$ cat src/rtl/accel_spi_reader.sv
// SPI mode-3 master for an ADXL345-style accelerometer: one configuration write
// after reset, then periodic 2-byte burst reads of one axis, presented as a signed sample.
module accel_spi_reader #(
    parameter int         CLK_DIV       = 25,
    parameter int         SAMPLE_PERIOD = 500000,
    parameter logic [7:0] REG_ADDR      = 8'h32,
    parameter logic [7:0] CFG_ADDR      = 8'h2D,
    parameter logic [7:0] CFG_DATA      = 8'h08
) (
    input  logic        clk,
    input  logic        rst,
    output logic        sclk,
    output logic        cs_n,
    output logic        mosi,
    input  logic        miso,
    output logic [15:0] accel,
    output logic        accel_valid,
    output logic        busy
);

    localparam int DIV_W = (CLK_DIV > 2) ? $clog2(CLK_DIV) : 1;
    localparam int TMR_W = $clog2(SAMPLE_PERIOD);

    localparam logic [DIV_W-1:0] DIV_LAST = DIV_W'(CLK_DIV - 1);
    localparam logic [TMR_W-1:0] TMR_LAST = TMR_W'(SAMPLE_PERIOD - 1);

    localparam logic [7:0]  WR_CMD   = CFG_ADDR & 8'h3F;
    localparam logic [7:0]  RD_CMD   = 8'hC0 | (REG_ADDR & 8'h3F);
    localparam logic [23:0] WR_FRAME = {WR_CMD, CFG_DATA, 8'h00};
    localparam logic [23:0] RD_FRAME = {RD_CMD, 16'h0000};

    typedef enum logic [2:0] {
        S_INIT,
        S_XFER,
        S_GAP,
        S_WAIT,
        S_DONE
    } state_t;

    state_t              r_state;
    state_t              w_next;
    logic [DIV_W-1:0]    r_div;
    logic [5:0]          r_half;
    logic                r_rd;
    logic [23:0]         r_tx;
    logic [15:0]         r_rx;
    logic [TMR_W-1:0]    r_timer;
    logic                r_sclk;
    logic                r_cs_n;
    logic                r_mosi;
    logic [15:0]         r_accel;

    logic                w_div_end;
    logic [5:0]          w_half_last;
    logic                w_xfer_end;
    logic                w_gap_end;
    logic                w_tmr_hit;
    logic                w_load_wr;
    logic                w_load_rd;

    // Half-period index 0 is the lead-in high phase; odd indices are sclk-low phases.
    assign w_div_end   = (r_div == DIV_LAST);
    assign w_half_last = r_rd ? 6'd48 : 6'd32;
    assign w_xfer_end  = (r_state == S_XFER) && w_div_end && (r_half == w_half_last);
    assign w_gap_end   = (r_state == S_GAP) && w_div_end;
    assign w_tmr_hit   = (r_timer == TMR_LAST);

    always_ff @(posedge clk) begin
        if (rst) r_state <= S_INIT;
        else     r_state <= w_next;
    end

    always_comb begin
        w_next    = r_state;
        w_load_wr = 1'b0;
        w_load_rd = 1'b0;
        case (r_state)
            S_INIT: begin
                w_next    = S_XFER;
                w_load_wr = 1'b1;
            end
            S_XFER: if (w_xfer_end) w_next = S_GAP;
            S_GAP: begin
                if (w_div_end) begin
                    if (r_rd) begin
                        w_next = S_DONE;
                    end else begin
                        w_next    = S_XFER;
                        w_load_rd = 1'b1;
                    end
                end
            end
            S_WAIT: begin
                if (w_tmr_hit) begin
                    w_next    = S_XFER;
                    w_load_rd = 1'b1;
                end
            end
            S_DONE: begin
                // A late expiry (transaction longer than the period) starts the read right here.
                if (w_tmr_hit) begin
                    w_next    = S_XFER;
                    w_load_rd = 1'b1;
                end else begin
                    w_next = S_WAIT;
                end
            end
            default: w_next = S_INIT;
        endcase
    end

    always_ff @(posedge clk) begin
        if (rst) begin
            r_div   <= '0;
            r_half  <= '0;
            r_rd    <= 1'b0;
            r_tx    <= '0;
            r_rx    <= '0;
            r_timer <= '0;
            r_sclk  <= 1'b1;
            r_cs_n  <= 1'b1;
            r_mosi  <= 1'b0;
            r_accel <= '0;
        end else begin
            if ((r_state == S_XFER || r_state == S_GAP) && !w_div_end) r_div <= r_div + 1'b1;
            else                                                       r_div <= '0;

            if (w_load_wr || w_load_rd)
                r_half <= '0;
            else if (r_state == S_XFER && w_div_end && !w_xfer_end)
                r_half <= r_half + 6'd1;

            if (w_load_wr) begin
                r_tx   <= WR_FRAME;
                r_rd   <= 1'b0;
                r_cs_n <= 1'b0;
            end else if (w_load_rd) begin
                r_tx   <= RD_FRAME;
                r_rd   <= 1'b1;
                r_cs_n <= 1'b0;
            end else if (r_state == S_XFER && w_div_end) begin
                if (w_xfer_end) begin
                    r_cs_n <= 1'b1;
                    r_mosi <= 1'b0;
                end else if (r_sclk) begin
                    r_sclk <= 1'b0;
                    r_mosi <= r_tx[23];
                    r_tx   <= {r_tx[22:0], 1'b0};
                end else begin
                    r_sclk <= 1'b1;
                    // Only the last 16 of the 24 read bits survive: low byte then high byte.
                    if (r_rd) r_rx <= {r_rx[14:0], miso};
                end
            end

            if (w_gap_end && r_rd) r_accel <= {r_rx[7:0], r_rx[15:8]};

            if (w_load_rd)
                r_timer <= '0;
            else if (r_rd && !w_tmr_hit)
                r_timer <= r_timer + 1'b1;
        end
    end

    assign sclk        = r_sclk;
    assign cs_n        = r_cs_n;
    assign mosi        = r_mosi;
    assign accel       = r_accel;
    assign accel_valid = (r_state == S_DONE);
    assign busy        = (r_state == S_XFER) || (r_state == S_GAP);

endmodule

$ cat config.mk
export PLATFORM = ihp-sg13g2
export DESIGN_NAME = accel_spi_reader
export DESIGN_NICKNAME = d
export VERILOG_FILES = /design/src/rtl/accel_spi_reader.sv
export SDC_FILE = /design/constraint.sdc
export NUM_CORES = 1
export LEC_CHECK = 0
export ABC_AREA = 1
export BUFFER_PORTS_ARGS = -buffer_cell sg13g2_buf_2
export CAP_MARGIN = 15
export CORE_ASPECT_RATIO = 2
export CORE_UTILIZATION = 55
export CTS_BUF_LIST = sg13g2_buf_16
export CTS_CLUSTER_DIAMETER = 150
export CTS_CLUSTER_SIZE = 8
export DETAILED_ROUTE_END_ITERATION = 12
export GPL_TIMING_DRIVEN = 0
export PLACE_DENSITY_LB_ADDON = 0.05
export SYNTH_ARGS = -nofsm -noshare
export SYNTH_HDL_FRONTEND = slang
export SYNTH_SLANG_ARGS = --single-unit
$ cat constraint.sdc
create_clock -name clk -period 3.8 [get_ports clk]
set_input_delay 0.76 -clock clk [delete_from_list [all_inputs] [get_ports clk]]
set_output_delay 0.76 -clock clk [all_outputs]
set_load 0.01 [all_outputs]
# Word-level counts from Yosys, hierarchy flattened
# Index checks and enable logic that the tools add are counted.
# totals
memories	0
in_bits	3
output_inout_bits	21
ram_bits	0
latchBits	0
ff_bits	82
rom_bits	0
# op_classes
magnitude_cmp	0
div	0
n_mux	24
n_reduce_logical	33
bitwise	5
n_eq_ne	12
multipliers	0
n_addsub	3
n_shift	0
# op_table
operator	n
2-to-1 mux 24 bit	4
2-to-1 mux 22 bit	1
adder 19 x 1 -> 19 bit, second input constant	1
== test 19 bit, second input constant	1
case mux 3 bit (5 select lines)	1
2-to-1 mux 3 bit	4
AND reduction 3 bit	4
2-to-1 mux 1 bit	11
OR reduction 2 bit	5
nonzero test 3 bit	3
AND reduction 4 bit	2
logical AND 1 bit	7
adder 6 x 1 -> 6 bit, second input constant	1
== test 3 x 2 -> 1 bit, second input constant	2
== test 6 bit	1
inequality test 2 bit, second input constant	3
AND reduction 6 bit	1
nonzero test 2 bit	3
adder 5 x 1 -> 5 bit, second input constant	1
== test 5 bit, second input constant	1
2-to-1 mux 5 bit	1
NOT 1 bit	5
== test 3 x 1 -> 1 bit, second input constant	1
== test 3 bit, second input constant	1
9 further kinds	12

# Longest topological paths before layout
# Gate-level depths: netlist of run 1.
# depth
word_depth	7
depth_mapped	12

# Worst setup path before layout of run 1
# Ideal clock, no wire load.
# synth_timing
path_type	flip-flop to flip-flop
from	register r_div[0]
to	register r_rx[1]
setup_slack_ns	2.497
stages_incl_launch_ff	12
t_required_ns	3.678
synth_period_minus_slack_ns	1.303
t_arrival_ns	1.181
path_cell_list	dfrbpq_1 nor2_2 nand4_1 nor2_2 nand2_2 inv_4 nand2_2 nor2_2 inv_4 buf_8 o21ai_1 a21oi_1
# synth_via
elab_chain_len	5
# synth_rtl
item	line	rtl
start, declared	42	logic [DIV_W-1:0] r_div;
start signal, assigned	125	if ((r_state == S_XFER || r_state == S_GAP) && !w_div_end) r_div <= r_div + 1'b1;
== test 5 bit (*)	62	assign w_div_end = (r_div == DIV_LAST);
2-to-1 mux 1 bit / logical AND 1 bit (equally long branches)	84, 64, 141	
case mux 1 bit (2 select lines) / logical AND 1 bit (equally long branches)	77, 64	
NOT 1 bit (no line)	-	
AND reduction 6 bit (no line) (*)	-	
end signal, assigned	152	if (r_rd) r_rx <= {r_rx[14:0], miso};
end, declared	46	logic [15:0] r_rx;
# Mark *: on every way between the ends. The rest lies on a longest branch, timed or not.
# A chain may end at the register's enable or synchronous reset.

# Final worst setup path of run 1
# layout_timing
from	register r_timer[6]
to	register r_timer[2]
# layout_via
elab_chain_len	4
# layout_rtl
item	line	rtl
start, declared	47	logic [TMR_W-1:0] r_timer;
start signal, assigned	161	r_timer <= r_timer + 1'b1;
== test 19 bit (*)	66	assign w_tmr_hit = (r_timer == TMR_LAST);
2-to-1 mux 1 bit	94, 101	
case mux 1 bit (2 select lines)	77	case (r_state)
OR reduction 2 bit (no line)	-	
# Marks and branches as above.

==> impl_results.rst, run 1 <==
.. list-table::
   :header-rows: 1

   * - Metric
     - Value
   * - Largest clock skew in the final design
     - 0.00974 ns
   * - Capturing element type of the critical path
     - flip-flop
   * - DIE WIDTH
     - 114 um
   * - MaxCap Viol Count
     - 0
   * - Post-synthesis average cell area
     - ~16 um2
   * - Clk root buf
     - sg13g2_buf_16
   * - Metal2 Routed Length
     - 7330 um
   * - Combinational family with the most area after synthesis
     - simple AND/OR/NAND/NOR gates
   * - Critical Path Source Type
     - flip-flop
   * - Total detailed-routing wirelength
     - 12000 um
   * - Number of inserted filler cells in the final layout
     - 605
   * - Maximum vdd drop
     - 5.10 mV
   * - Worst min-delay path endpoint
     - r_div[0]
   * - Footprint of the multi-input gates
     - 2340 um2
   * - Status
     - complete, but fails checks
   * - Total setup buffers inserted after CTS
     - 0
   * - Xor/xnor cell area share of the yosys netlist
     - 2.12%
   * - Final global-route overflow total
     - 0
   * - Share of synthesized cell area in and, or, nand and nor gates
     - 18.0%
   * - Count of distinct cell types in the synthesized netlist
     - 27
   * - Buffers on Ports
     - 23
   * - Row cnt
     - slightly above 40
   * - Number of top-level design ports
     - 24
   * - Sum of net half-perimeters after detailed placement
     - 9560 um
   * - Number of nets still failing antenna checks after routing
     - 0
   * - Cell depth of the worst min-delay path
     - 1
   * - Maximum achievable frequency
     - 0.520 GHz
   * - Post-synthesis mux area share
     - 0%
   * - Pins Over Slew Limit
     - 0
   * - Kind of critical path
     - flip-flop to flip-flop
   * - Post-cts gate resize count
     - 0
   * - Via density per instance
     - 5.44
   * - Starting density of the core
     - 56.4%
   * - Number of warning messages in the yosys log
     - 1
   * - Unrepaired setup endpoints after global routing
     - no
   * - Ratio of cells with drive above 1 in the final layout
     - a little under a tenth
   * - Commonest register cell after synthesis
     - sg13g2_dfrbpq_1
   * - Proportion of synthesized chip area in sequential cells
     - 58.7%
   * - Worst hold margin
     - around 0.28 ns
   * - Vias in the first global route
     - 3004
   * - Die Footprint
     - 22000 um2
   * - Min-Delay Startpoint
     - r_div[0]
   * - Total count of hold-check failures in the final report
     - 0
   * - First-pass GRT wire length
     - 19100 um
   * - Number of diodes
     - 0
   * - Tapcells inserted
     - 0
   * - Fraction of the mapped netlist area in compound gates
     - 14.0%
   * - Synthesis-to-finish area growth
     - 25.7%
   * - Maximum net fanout on the critical path
     - 8
   * - Critical path arrival
     - 2.01 ns
   * - Maximum number of pins on one net before global-route repair
     - 17
   * - Leakage power of the design
     - 261 nW
   * - Worst slew slack as a fraction of its limit
     - 88.6%
   * - Metal4 wire length
     - 937 um
   * - TritonCTS clock tree
     - built
   * - Final routed wire length divided by cell count
     - 20.9 um
   * - Measured slew at the worst slew-check pin
     - about 0.28 ns
   * - Violated checks
     - fanout limit
   * - Endpoints failing setup
     - 0
   * - Register bit total from synthesis
     - 82
   * - PD cells
     - 268 nW/um2
   * - Origin of the critical flop-to-flop path
     - r_timer[6]
   * - Share of the clock period used by the worst path after layout
     - 50.6%
   * - Number of cells produced by synthesis
     - 420
   * - CP Data Required Time
     - 3.89 ns
   * - Total number of clock tree sinks
     - between 80 and 90
   * - Total negative slack
     - 0 ns
   * - Reg-to-reg slack, setup
     - 1.88 ns
   * - Register-to-Register Path Depth
     - 12
   * - CTS clk-pin slew, worst paths
     - ~0.02 ns
   * - Tmin final
     - 1.92 ns
   * - Global placer's final weighted congestion
     - 0.470
   * - Vertical die dimension
     - 193 um
   * - Hold-fix buffers, CTS
     - 0
   * - Violation count after the first detailed-route iteration
     - roughly 150
   * - Post-synthesis cell area
     - 6840 um2
   * - Placed Instances
     - 540
   * - Aggregate global-route resource usage
     - 8.19%
   * - Filler-free cell count of the finished design
     - about 570
   * - Standard cell core area
     - about 12000 um2
   * - Buffers from clock root to sink, at most
     - 2
   * - # H-tree levels
     - 4
   * - WL Metal3
     - around 3700 um
   * - Later-pin clock latency in the skew report
     - 0.22 ns
   * - Reg area
     - about 4000 um2
   * - Initial antenna violation count
     - 0
   * - Number of iterations in the first detailed-routing pass
     - 4
   * - Number of max-fanout violations in the final report
     - 1
   * - Post-route DRC violation count
     - 0
   * - Layout net count
     - between 500 and 600
   * - Endpoint of the worst register-to-register path
     - r_timer[2]
   * - Number of vias after detailed routing
     - 3107
   * - Hold crit path type
     - flip-flop to flip-flop
   * - Number of buffers created by CTS
     - 17
cell usage in the layout, fill, tap and decap left out, drive strengths merged:
cell    netlist  routed
xor2          3       3
xnor2         7       7
inv          63      77
and4          1       1
dfrbpq       82      82
tiehi         1      82
nor2         48      48
nor2b         5       5
a22oi         3       3
nand2        45      45
a221oi        3       3
a21oi        61      61
nand3         7       7
o21ai        36      36
buf          13      69
and3          1       1
nand2b        4       4
nor3         27      27
and2          2       2
nand4         6       6
nor4          2       2
area by class of cell:
type / instances / share of cell area (%)
inverters: 63 / 4.11
flip-flops and latches: 82 / 46.7
tie cells: 82 / 6.92
repair buffers: 39 / 3.77
plain buffers: 13 / 1.52
clock inverters: 14 / 0.886
multi-input cells: 261 / 27.1
clock buffers: 17 / 8.96
state kept, by name (all words and copies together) (netlist names), 3 cells and up:
name and flops:
r_timer 19, accel 16, r_rx 16, r_tx 13
r_half 6, r_div 5, r_state 3
worst max-delay path, stage by stage, from the launching register on:
cell	delay, ns
sg13g2_dfrbpq_1	0.21
sg13g2_nor2_1	0.07
sg13g2_nand3_1	0.07
sg13g2_nor4_1	0.15
sg13g2_nand4_1	0.30
sg13g2_nand2b_1	0.15
sg13g2_nand2_1	0.11
sg13g2_nor2_1	0.08
sg13g2_inv_1	0.07
sg13g2_buf_1	0.19
sg13g2_buf_2	0.15
sg13g2_buf_1	0.18
sg13g2_nor3_1	0.06
cell usage after synthesis (4+ instances only):
library cell      n  share of area (%)
sg13g2_nor2b_1    5               0.66
sg13g2_nand3_1    7               0.93
sg13g2_nand4_1    6               0.95
sg13g2_nor2_2     4               0.64
sg13g2_buf_1      9               0.95
sg13g2_xnor2_1    7                1.5
sg13g2_a21oi_1   61                8.1
sg13g2_nor3_1    25                3.3
sg13g2_nand2b_1   4               0.53
sg13g2_nand2_1   43                4.6
sg13g2_dfrbpq_1  82                 59
sg13g2_inv_1     61                4.9
sg13g2_nor2_1    44                4.7
sg13g2_o21ai_1   36                4.8
per-stage QoR:
step / worst slack [ns] / util (%) / instance area (um2) / power [mW]
5_1_grt: 1.58 / 71.0 / 8600 / 2.37
6_report: 1.88 / 71.0 / 8600 / 2.30
3_5_place_dp: 1.89 / 64.0 / 7760 / 1.38
2_1_floorplan: 2.50 / - / 7430 / 1.33
3_3_place_gp: 2.15 / 63.0 / 7640 / 1.37
4_1_cts: 1.86 / 71.0 / 8600 / 2.32
metal layers:
| metal | GRT usage (%) | share of wire (%) | vias to the layer above |
|---|---|---|---|
| Metal5 | 0 | 0 | - |
| Metal4 | 1.42 | 7.8 | 0 |
| Metal3 | 9.30 | 31 | 105 |
| Metal2 | 23.7 | 61 | 1343 |
| Metal1 | - | - | 1659 |
worst max path at each step:
stage                     startpoint  slack [ns]     endpoint
after detailed placement  r_timer[6]        1.89  r_timer[13]
after global placement    r_timer[6]        2.15  r_timer[13]
after global routing      r_timer[6]        1.58   r_timer[2]
after CTS                 r_timer[6]        1.86   r_timer[2]
final                     r_timer[6]        1.88   r_timer[2]
after floorplan             r_div[0]        2.50      r_rx[1]
where the power goes:
group / switching [mW] / internal, mW
Sequential: 0.0137 / 1.22
Combinational: 0.0926 / 0.0428
Clock: 0.280 / 0.655
cell families after synthesis:
group,Yosys count
AOI/OAI and AO/OA,103
xor gates and xnor gates,10
buffers and inverters,76
DFF,82
other,1
and+or+nand+nor,148
Note: power is estimated with default switching activity, not from simulation.
==> run 2: changes to the inputs <==
clock period = 1.9 ns   (was 3.8 ns; I/O delays follow)
==> run 2 against run 1 <==
Compared with the run above: the run still ends with fanout limit unresolved; critical path depth grew 2; register-to-register slack lost 1.8 ns; combinational power grew 100%; via count grew 0.19%; first-iteration DRC count grew 9.9%; critical endpoint is now r_rx[5]; largest power group unchanged.
==> impl_results.rst, run 2 (synthesis gave the netlist of run 1 again) <==
.. list-table::
   :header-rows: 1

   * - Metric
     - Value
   * - Number of diodes
     - 0 (unchanged)
   * - Metal4 wire length
     - 1160 um (+24%)
   * - Register-to-Register Path Depth
     - 14 (+2)
   * - Maximum achievable frequency
     - 0.563 GHz (+8.2%)
   * - Worst min-delay path endpoint
     - r_div[0]
   * - Setup slack after placement
     - -0.00953 ns (-1.90 ns)
   * - Via density per instance
     - 5.42 (-0.33%)
   * - First-pass GRT wire length
     - 19100 um (+0.11%)
   * - Total detailed-routing wirelength
     - 12000 um (+0.38%)
   * - PD cells
     - 532 nW/um2 (+99%)
   * - Metal2 Routed Length
     - 7200 um (-1.7%)
   * - Number of nets still failing antenna checks after routing
     - 0 (unchanged)
   * - Row cnt
     - 41 (unchanged)
   * - Smallest setup slack after layout
     - 0.124 ns (-1.75 ns)
   * - Largest delay share family, worst path
     - buffers and inverters
   * - Final routed wire length divided by cell count
     - 20.9 um (-0.15%)
   * - Number of buffers and inverters on the critical path
     - 7 (+3)
   * - Placed Instances
     - 540 (unchanged)
   * - Stage delay of the slowest cell on the critical path
     - 0.19 ns (-0.11 ns)
   * - Post-detailed-placement cell area
     - 7760 um2 (unchanged)
   * - CP Data Required Time
     - 1.99 ns (-1.90 ns)
   * - Violated checks
     - fanout limit
   * - CTS clk-pin slew, worst paths
     - 0.02 ns (about the same)
   * - Final global-route overflow total
     - 0 (unchanged)
   * - Initial antenna violation count
     - 0 (unchanged)
   * - Buffers on Ports
     - 23 (unchanged)
   * - Worst hold margin
     - 0.279 ns (+0.0000720 ns)
   * - Total number of clock tree sinks
     - 82 (unchanged)
   * - Maximum vdd drop
     - 10.2 mV (+100%)
   * - Cell depth of the worst min-delay path
     - 1 (unchanged)
   * - Worst slew slack as a fraction of its limit
     - 90.4% (+1.7 points)
   * - Finished Cell Area
     - 8650 um2 (+0.49%)
   * - Max reg flops
     - 19 (unchanged)
   * - MaxCap Viol Count
     - 0 (unchanged)
   * - Starting density of the core
     - 56.4% (unchanged)
   * - Filler-free cell count of the finished design
     - 574 (+0.53%)
   * - Number of top-level design ports
     - 24 (unchanged)
   * - Unrepaired setup endpoints after global routing
     - no
   * - Synthesis-to-finish area growth
     - 26.3%
   * - Critical Path Source Type
     - flip-flop
   * - # H-tree levels
     - 4 (unchanged)
   * - Vertical die dimension
     - 193 um (unchanged)
   * - Number of max-fanout violations in the final report
     - 1 (unchanged)
   * - Number of iterations in the first detailed-routing pass
     - 4 (unchanged)
   * - Critical path arrival
     - 1.86 ns (-0.15 ns)
   * - Post-route DRC violation count
     - 0 (unchanged)
   * - Largest clock skew in the final design
     - 0.00952 ns (-0.000216 ns)
   * - Die Footprint
     - 22000 um2 (unchanged)
   * - Commonest cells after routing, fill and taps aside
     - 82 x sg13g2_dfrbpq_1, 82 x sg13g2_tiehi, 75 x sg13g2_inv_1, 61 x sg13g2_a21oi_1, 44 x sg13g2_nor2_1
   * - Maximum number of pins on one net before global-route repair
     - 17 (unchanged)
   * - Kind of critical path
     - flip-flop to flip-flop
   * - Standard cell core area
     - 12100 um2 (unchanged)
   * - Register bank with the most flops
     - r_timer
   * - Number of vias after detailed routing
     - 3113 (+0.19%)
   * - Number of buffers created by CTS
     - 17 (unchanged)
   * - Endpoints failing setup
     - 0 (unchanged)
   * - Critical-path cell with the highest stage delay
     - sg13g2_dfrbpq_1
   * - Clk root buf
     - sg13g2_buf_16
   * - DIE WIDTH
     - 114 um (unchanged)
   * - Measured slew at the worst slew-check pin
     - 0.241 ns (-0.0437 ns)
   * - Final total power
     - 4.60 mW (+100%)
   * - Violation count after the first detailed-route iteration
     - 167 (+9.9%)
   * - Maximum net fanout on the critical path
     - 8 (unchanged)
   * - Leakage power of the design
     - 259 nW (-0.92%)
   * - Hold crit path type
     - flip-flop to flip-flop
   * - Aggregate global-route resource usage
     - 8.20% (+0.0095 points)
   * - Endpoint of the worst register-to-register path
     - r_rx[5]
   * - Min-Delay Startpoint
     - r_div[0]
   * - Buffers from clock root to sink, at most
     - 2 (unchanged)
   * - Pins Over Slew Limit
     - 0 (unchanged)
   * - Share of the clock period used by the worst path after layout
     - 93.5% (+43 points)
   * - Capturing element type of the critical path
     - flip-flop
   * - Hold-fix buffers, CTS
     - 0 (unchanged)
   * - Layout net count
     - 565 (+0.53%)
   * - Number of inserted filler cells in the final layout
     - 603 (-0.33%)
   * - Tapcells inserted
     - 0 (unchanged)
   * - Global placer's final weighted congestion
     - 0.470 (unchanged)
   * - Critical path cell sequence
     - inv_1 -> nor3_1 -> inv_1 -> nor2_2 -> nand2_2 -> inv_4 -> nand2_2 -> nor2_2 -> buf_2 -> inv_4 -> buf_8 -> buf_1 -> o21ai_1 -> a21oi_1
   * - TritonCTS clock tree
     - built
   * - Total count of hold-check failures in the final report
     - 0 (unchanged)
   * - Status
     - complete, but fails checks
   * - Tmin final
     - 1.78 ns (-0.146 ns)
   * - Later-pin clock latency in the skew report
     - 0.22 ns (about the same)
   * - Ratio of cells with drive above 1 in the final layout
     - 10.5% (+1.0 points)
   * - Sum of net half-perimeters after detailed placement
     - 9560 um (unchanged)
   * - Vias in the first global route
     - 3007 (+0.10%)
   * - Origin of the critical flop-to-flop path
     - r_state[0]
   * - WL Metal3
     - 3630 um (-1.5%)
   * - Reg-to-reg slack, setup
     - 0.12 ns (-1.75 ns)
-- run 2: final cells by class --
type / count / area (um2) / share of cell area [%]
Timing Repair Buffer: 42 / 356 / 4.11
Clock inverter: 14 / 76.2 / 0.881
Sequential cell: 82 / 4020 / 46.5
Clock buffer: 17 / 771 / 8.92
Inverter: 63 / 354 / 4.09
Buffer: 13 / 131 / 1.51
Multi-Input combinational cell: 261 / 2350 / 27.1
Tie cell: 82 / 595 / 6.88
-- run 2: how the worst max path moves through the flow --
| stage | startpoint | end | slack (ns) | cells after the start |
|---|---|---|---|---|
| after floorplan | r_div[0] | r_rx[1] | 0.60 | 11 |
| after global placement | r_timer[6] | r_timer[13] | 0.25 | 10 |
| after detailed placement | r_timer[6] | r_timer[13] | -0.01 | 12 |
| after CTS | r_div[0] | r_rx[5] | 0.0009 | 13 |
| after global routing | r_state[0] | r_rx[5] | 0.02 | 14 |
| final | r_state[0] | r_rx[5] | 0.12 | 14 |
-- run 2: power by group --
group	internal, mW	switching, mW	total, mW
Combinational	0.0861	0.185	0.271
Clock	1.31	0.558	1.87
Sequential	2.44	0.0272	2.46
-- run 2: metal layers --
layer | global-route usage, % | share of wire [%] | up-vias
Metal1 | - | - | 1664
Metal2 | 23.7 | 60 | 1327
Metal3 | 9.30 | 30 | 122
Metal4 | 1.42 | 9.7 | 0
Metal5 | 0 | 0 | -
-- run 2: stage by stage --
step	utilization (%)	TNS, ns
2_1_floorplan	-	0
3_3_place_gp	63.0	0
3_5_place_dp	64.0	-0.0280
4_1_cts	71.0	0
5_1_grt	71.3	0
6_report	71.3	0
-- run 2: timing repair --
action / in CTS / in global routing
endpoints found under the setup margin: 8 / 24
setup buffers: 1 / 2
cloned: 0 / 0
pin swaps: 1 / 1
gates resized for setup: 0 / 5
==> run 3: changes to the inputs <==
ABC_AREA = 0   (was 1)
==> run 3 against run 2 <==
Compared with the run above: the run still ends with fanout limit unresolved; hold slack better by 0.015 ns; die area up 4.0%; sequential power shrank 2%; combinational power down 42%; clock skew shrank 0.0031 ns; sequential cell count stayed put; clock power about the same; largest power group unchanged.
==> impl_results.rst, run 3 <==
.. list-table::
   :header-rows: 1

   * - Metric
     - Value
   * - DIE WIDTH
     - 116 um (+1.8%)
   * - Measured slew at the worst slew-check pin
     - 0.400 ns (+0.159 ns)
   * - Number of iterations in the first detailed-routing pass
     - 4 (unchanged)
   * - Pins Over Slew Limit
     - 0 (unchanged)
   * - Worst slew slack as a fraction of its limit
     - 84.0% (-6.4 points)
   * - Share of Yosys cell area claimed by the top area cell type
     - 55.7% (-3.0 points)
   * - Violation count after the first detailed-route iteration
     - 188 (+13%)
   * - Tapcells inserted
     - 0 (unchanged)
   * - Clk root buf
     - sg13g2_buf_16
   * - Post-route DRC violation count
     - 0 (unchanged)
   * - Most instantiated cells after synthesis
     - 82 x sg13g2_dfrbpq_1, 60 x sg13g2_nand2_1, 41 x sg13g2_nor2_1, 35 x sg13g2_a21oi_1
   * - Hold-fix buffers, CTS
     - 0 (unchanged)
   * - Post-synthesis cell area
     - 7210 um2 (+5.4%)
   * - Number of vias after detailed routing
     - 3053 (-1.9%)
   * - Capturing element type of the critical path
     - flip-flop
   * - Footprint of the multi-input gates
     - 2900 um2 (+24%)
   * - Global placer's final weighted congestion
     - 0.498 (+6.0%)
   * - Tmin final
     - 1.72 ns (-0.0564 ns)
   * - Vias in the first global route
     - 3052 (+1.5%)
   * - Maximum vdd drop
     - 4.08 mV (-60%)
   * - Leakage power of the design
     - 291 nW (+12%)
   * - Clk pwr share
     - 42.4% (+1.8 points)
   * - Starting density of the core
     - 56.3% (-0.11 points)
   * - Post-synthesis average cell area
     - 17.7 um2 (+8.7%)
   * - Cell depth of the worst min-delay path
     - 2 (+1)
   * - Number of inserted filler cells in the final layout
     - 606 (+0.50%)
   * - Net switching fraction of the power
     - 15.7% (-1.1 points)
   * - Metal2 Routed Length
     - 7940 um (+10%)
   * - Total count of hold-check failures in the final report
     - 0 (unchanged)
   * - Number of diodes
     - 0 (unchanged)
   * - Status
     - complete, but fails checks
   * - First-pass GRT wire length
     - 19700 um (+2.9%)
   * - Total internal power
     - 3.75 mW (-2.2%)
   * - Post-detailed-placement cell area
     - 8090 um2 (+4.4%)
   * - Combinational Power Share
     - 3.5% (-2.4 points)
   * - Via density per instance
     - 5.49 (+1.2%)
   * - Die Footprint
     - 22800 um2 (+4.0%)
   * - Register-to-Register Path Depth
     - 9 (-5)
   * - TritonCTS clock tree
     - built
   * - Largest clock skew in the final design
     - 0.00639 ns (-0.00313 ns)
   * - Final routed wire length divided by cell count
     - 22.2 um (+6.3%)
   * - Metal4 wire length
     - 490 um (-58%)
   * - Ratio of cells with drive above 1 in the final layout
     - 10.1% (-0.38 points)
   * - Most area-hungry cell type in the Yosys netlist
     - sg13g2_dfrbpq_1
   * - Hold crit path type
     - flip-flop to flip-flop
   * - Standard cell core area
     - 12800 um2 (+5.6%)
   * - Synth top area cells
     - sg13g2_dfrbpq_1 56%, sg13g2_nand2_1 6.0%, sg13g2_a21oi_1 4.4%, sg13g2_nor2_1 4.1%, sg13g2_mux2_1 4.0%
   * - Total number of clock tree sinks
     - 82 (unchanged)
   * - Number of top-level design ports
     - 24 (unchanged)
   * - CP Data Required Time
     - 2.00 ns (about the same)
   * - # H-tree levels
     - 4 (unchanged)
   * - Min-Delay Startpoint
     - r_tx[12]
   * - Synthesis-to-finish area growth
     - 24.2%
   * - Reg area
     - 4020 um2 (unchanged)
   * - Endpoint of the worst register-to-register path
     - r_rx[5]
   * - Later-pin clock latency in the skew report
     - 0.21 ns (about the same)
   * - Initial antenna violation count
     - 0 (unchanged)
   * - Number of buffers created by CTS
     - 17 (unchanged)
   * - Row cnt
     - 42 (+2.4%)
   * - WL Metal3
     - 3920 um (+7.9%)
   * - Buffers from clock root to sink, at most
     - 2 (unchanged)
   * - Sum of net half-perimeters after detailed placement
     - 9650 um (+0.95%)
   * - Worst min-delay path endpoint
     - r_tx[12]
   * - Buffers on Ports
     - 22 (-4.3%)
   * - Max reg flops
     - 19 (unchanged)
   * - Count of distinct cell types in the synthesized netlist
     - 33 (+22%)
   * - Total negative slack
     - 0 ns (unchanged)
   * - Commonest register cell after synthesis
     - sg13g2_dfrbpq_1
   * - Origin of the critical flop-to-flop path
     - r_state[1]
   * - Maximum net fanout on the critical path
     - 8 (unchanged)
   * - Violated checks
     - fanout limit
   * - Layout net count
     - 547 (-3.2%)
   * - Part of the power in registers
     - 54.1% (+0.6 points)
   * - Maximum achievable frequency
     - 0.581 GHz (+3.3%)
   * - Kind of critical path
     - flip-flop to flip-flop
   * - Register bank with the most flops
     - r_timer
   * - Unrepaired setup endpoints after global routing
     - no
   * - Number of nets still failing antenna checks after routing
     - 0 (unchanged)
   * - MaxCap Viol Count
     - 0 (unchanged)
   * - Finished Cell Area
     - 8960 um2 (+3.6%)
   * - Reg-to-reg slack, setup
     - 0.18 ns (+0.06 ns)
   * - Final global-route overflow total
     - 0 (unchanged)
   * - Commonest cells after routing, fill and taps aside
     - 82 x sg13g2_dfrbpq_1, 82 x sg13g2_tiehi, 60 x sg13g2_nand2_1, 41 x sg13g2_nor2_1, 35 x sg13g2_a21oi_1
   * - Cell with the most instances after synthesis
     - sg13g2_dfrbpq_1
   * - Endpoints failing setup
     - 0 (unchanged)
   * - Aggregate global-route resource usage
     - 7.92% (-0.28 points)
   * - PD cells
     - 496 nW/um2 (-6.9%)
   * - Total detailed-routing wirelength
     - 12300 um (+3.0%)
   * - Number of warning messages in the yosys log
     - 1 (unchanged)
   * - Number of cells produced by synthesis
     - 407 (-3.1%)
   * - Proportion of synthesized chip area in sequential cells
     - 55.7% (-3.0 points)
   * - Share of the clock period used by the worst path after layout
     - 90.5% (-3.0 points)
   * - Vertical die dimension
     - 197 um (+2.2%)
   * - DR top layer
     - Metal4
   * - Critical path arrival
     - 1.82 ns (-0.04 ns)
   * - Register bit total from synthesis
     - 82 (unchanged)
   * - Maximum number of pins on one net before global-route repair
     - 17 (unchanged)
   * - CTS clk-pin slew, worst paths
     - 0.02 ns (about the same)
   * - Critical Path Source Type
     - flip-flop
   * - Number of max-fanout violations in the final report
     - 1 (unchanged)
   * - NetSw
     - 695 uW (-9.8%)
## run 3: changes by cell type after synthesis, sizes merged, moves of 7 or more
cell,before,now
xor2,3,11
o21ai,36,9
mux2,0,22
nor2,48,41
a21oi,61,35
nor3,27,9
xnor2,7,14
inv,63,20
or2,0,7
and2,2,20
nand4,6,15
nand2,45,60
## run 3: area by class of cell
class / count / area share, %
Buffer: 18 / 2.03
Inverter: 20 / 1.22
Sequential cell: 82 / 44.8
Timing Repair Buffer: 37 / 3.48
Tie cell: 82 / 6.64
Multi-Input combinational cell: 286 / 32.3
Clock buffer: 17 / 8.61
Clock inverter: 14 / 0.851
## run 3: power by group through the flow
stage | registers [mW] | clock network, mW | logic, mW
after global routing | 2.41 | 1.98 | 0.176
after detailed placement | 2.42 | 0 | 0.152
after global placement | 2.42 | 0 | 0.143
final | 2.40 | 1.88 | 0.156
after CTS | 2.40 | 1.91 | 0.153
after floorplan | 2.42 | 0 | 0.110
## run 3: kinds of logic after synthesis
| logic type | count (synthesis) | synth area share (%) |
|---|---|---|
| muxes | 22 | 5.69 |
| buffers and inverters | 38 | 4.03 |
| and+or+nand+nor | 189 | 22.9 |
| other | 1 | 0.101 |
| xor gates and xnor gates | 25 | 5.03 |
| DFF | 82 | 55.7 |
| AOI/OAI and AO/OA | 50 | 6.59 |
## run 3: stage by stage
step	setup WS (ns)	hold WS (ns)	util [%]	power (mW)	instances
final	0.180	0.293	70.0	4.44	556
after global routing	0.0104	0.309	70.0	4.56	556
after CTS	0.0154	0.293	69.8	4.47	554
after detailed placement	0.0271	0.285	63.2	2.57	523
after global placement	0.260	0.284	62.5	2.56	510
after floorplan	0.558	0.271	-	2.53	488
## run 3: how the worst max path moves through the flow
| stage | startpoint | to | slack, ns |
|---|---|---|---|
| 2_1_floorplan | r_state[1] | r_rx[13] | 0.56 |
| 3_3_place_gp | r_state[1] | r_rx[3] | 0.26 |
| 3_5_place_dp | r_rd | r_rx[5] | 0.03 |
| 4_1_cts | r_rd | r_rx[3] | 0.02 |
| 5_1_grt | r_rd | r_tx[22] | 0.01 |
| 6_report | r_state[1] | r_rx[5] | 0.18 |
## run 3: per-layer routing
| metal | vias up | track usage, % |
|---|---|---|
| Metal3 | 76 | 8.77 |
| Metal2 | 1328 | 24.6 |
| Metal5 | - | 0 |
| Metal4 | 0 | 0.581 |
| Metal1 | 1649 | - |
## run 3: repair_timing
item                       4_1_cts  5_1_grt
setup endpoints to repair        0       10
gates resized for setup          0        2
setup buffers                    0        2
## run 3: critical path, cell delays in order, from the launching register on
cell	delay, ns
sg13g2_dfrbpq_1	0.23
sg13g2_nand2b_2	0.17
sg13g2_nor4_2	0.25
sg13g2_buf_2	0.19
sg13g2_nand4_1	0.14
sg13g2_buf_4	0.14
sg13g2_buf_16	0.09
sg13g2_buf_2	0.14
sg13g2_mux2_1	0.16
sg13g2_and2_1	0.09
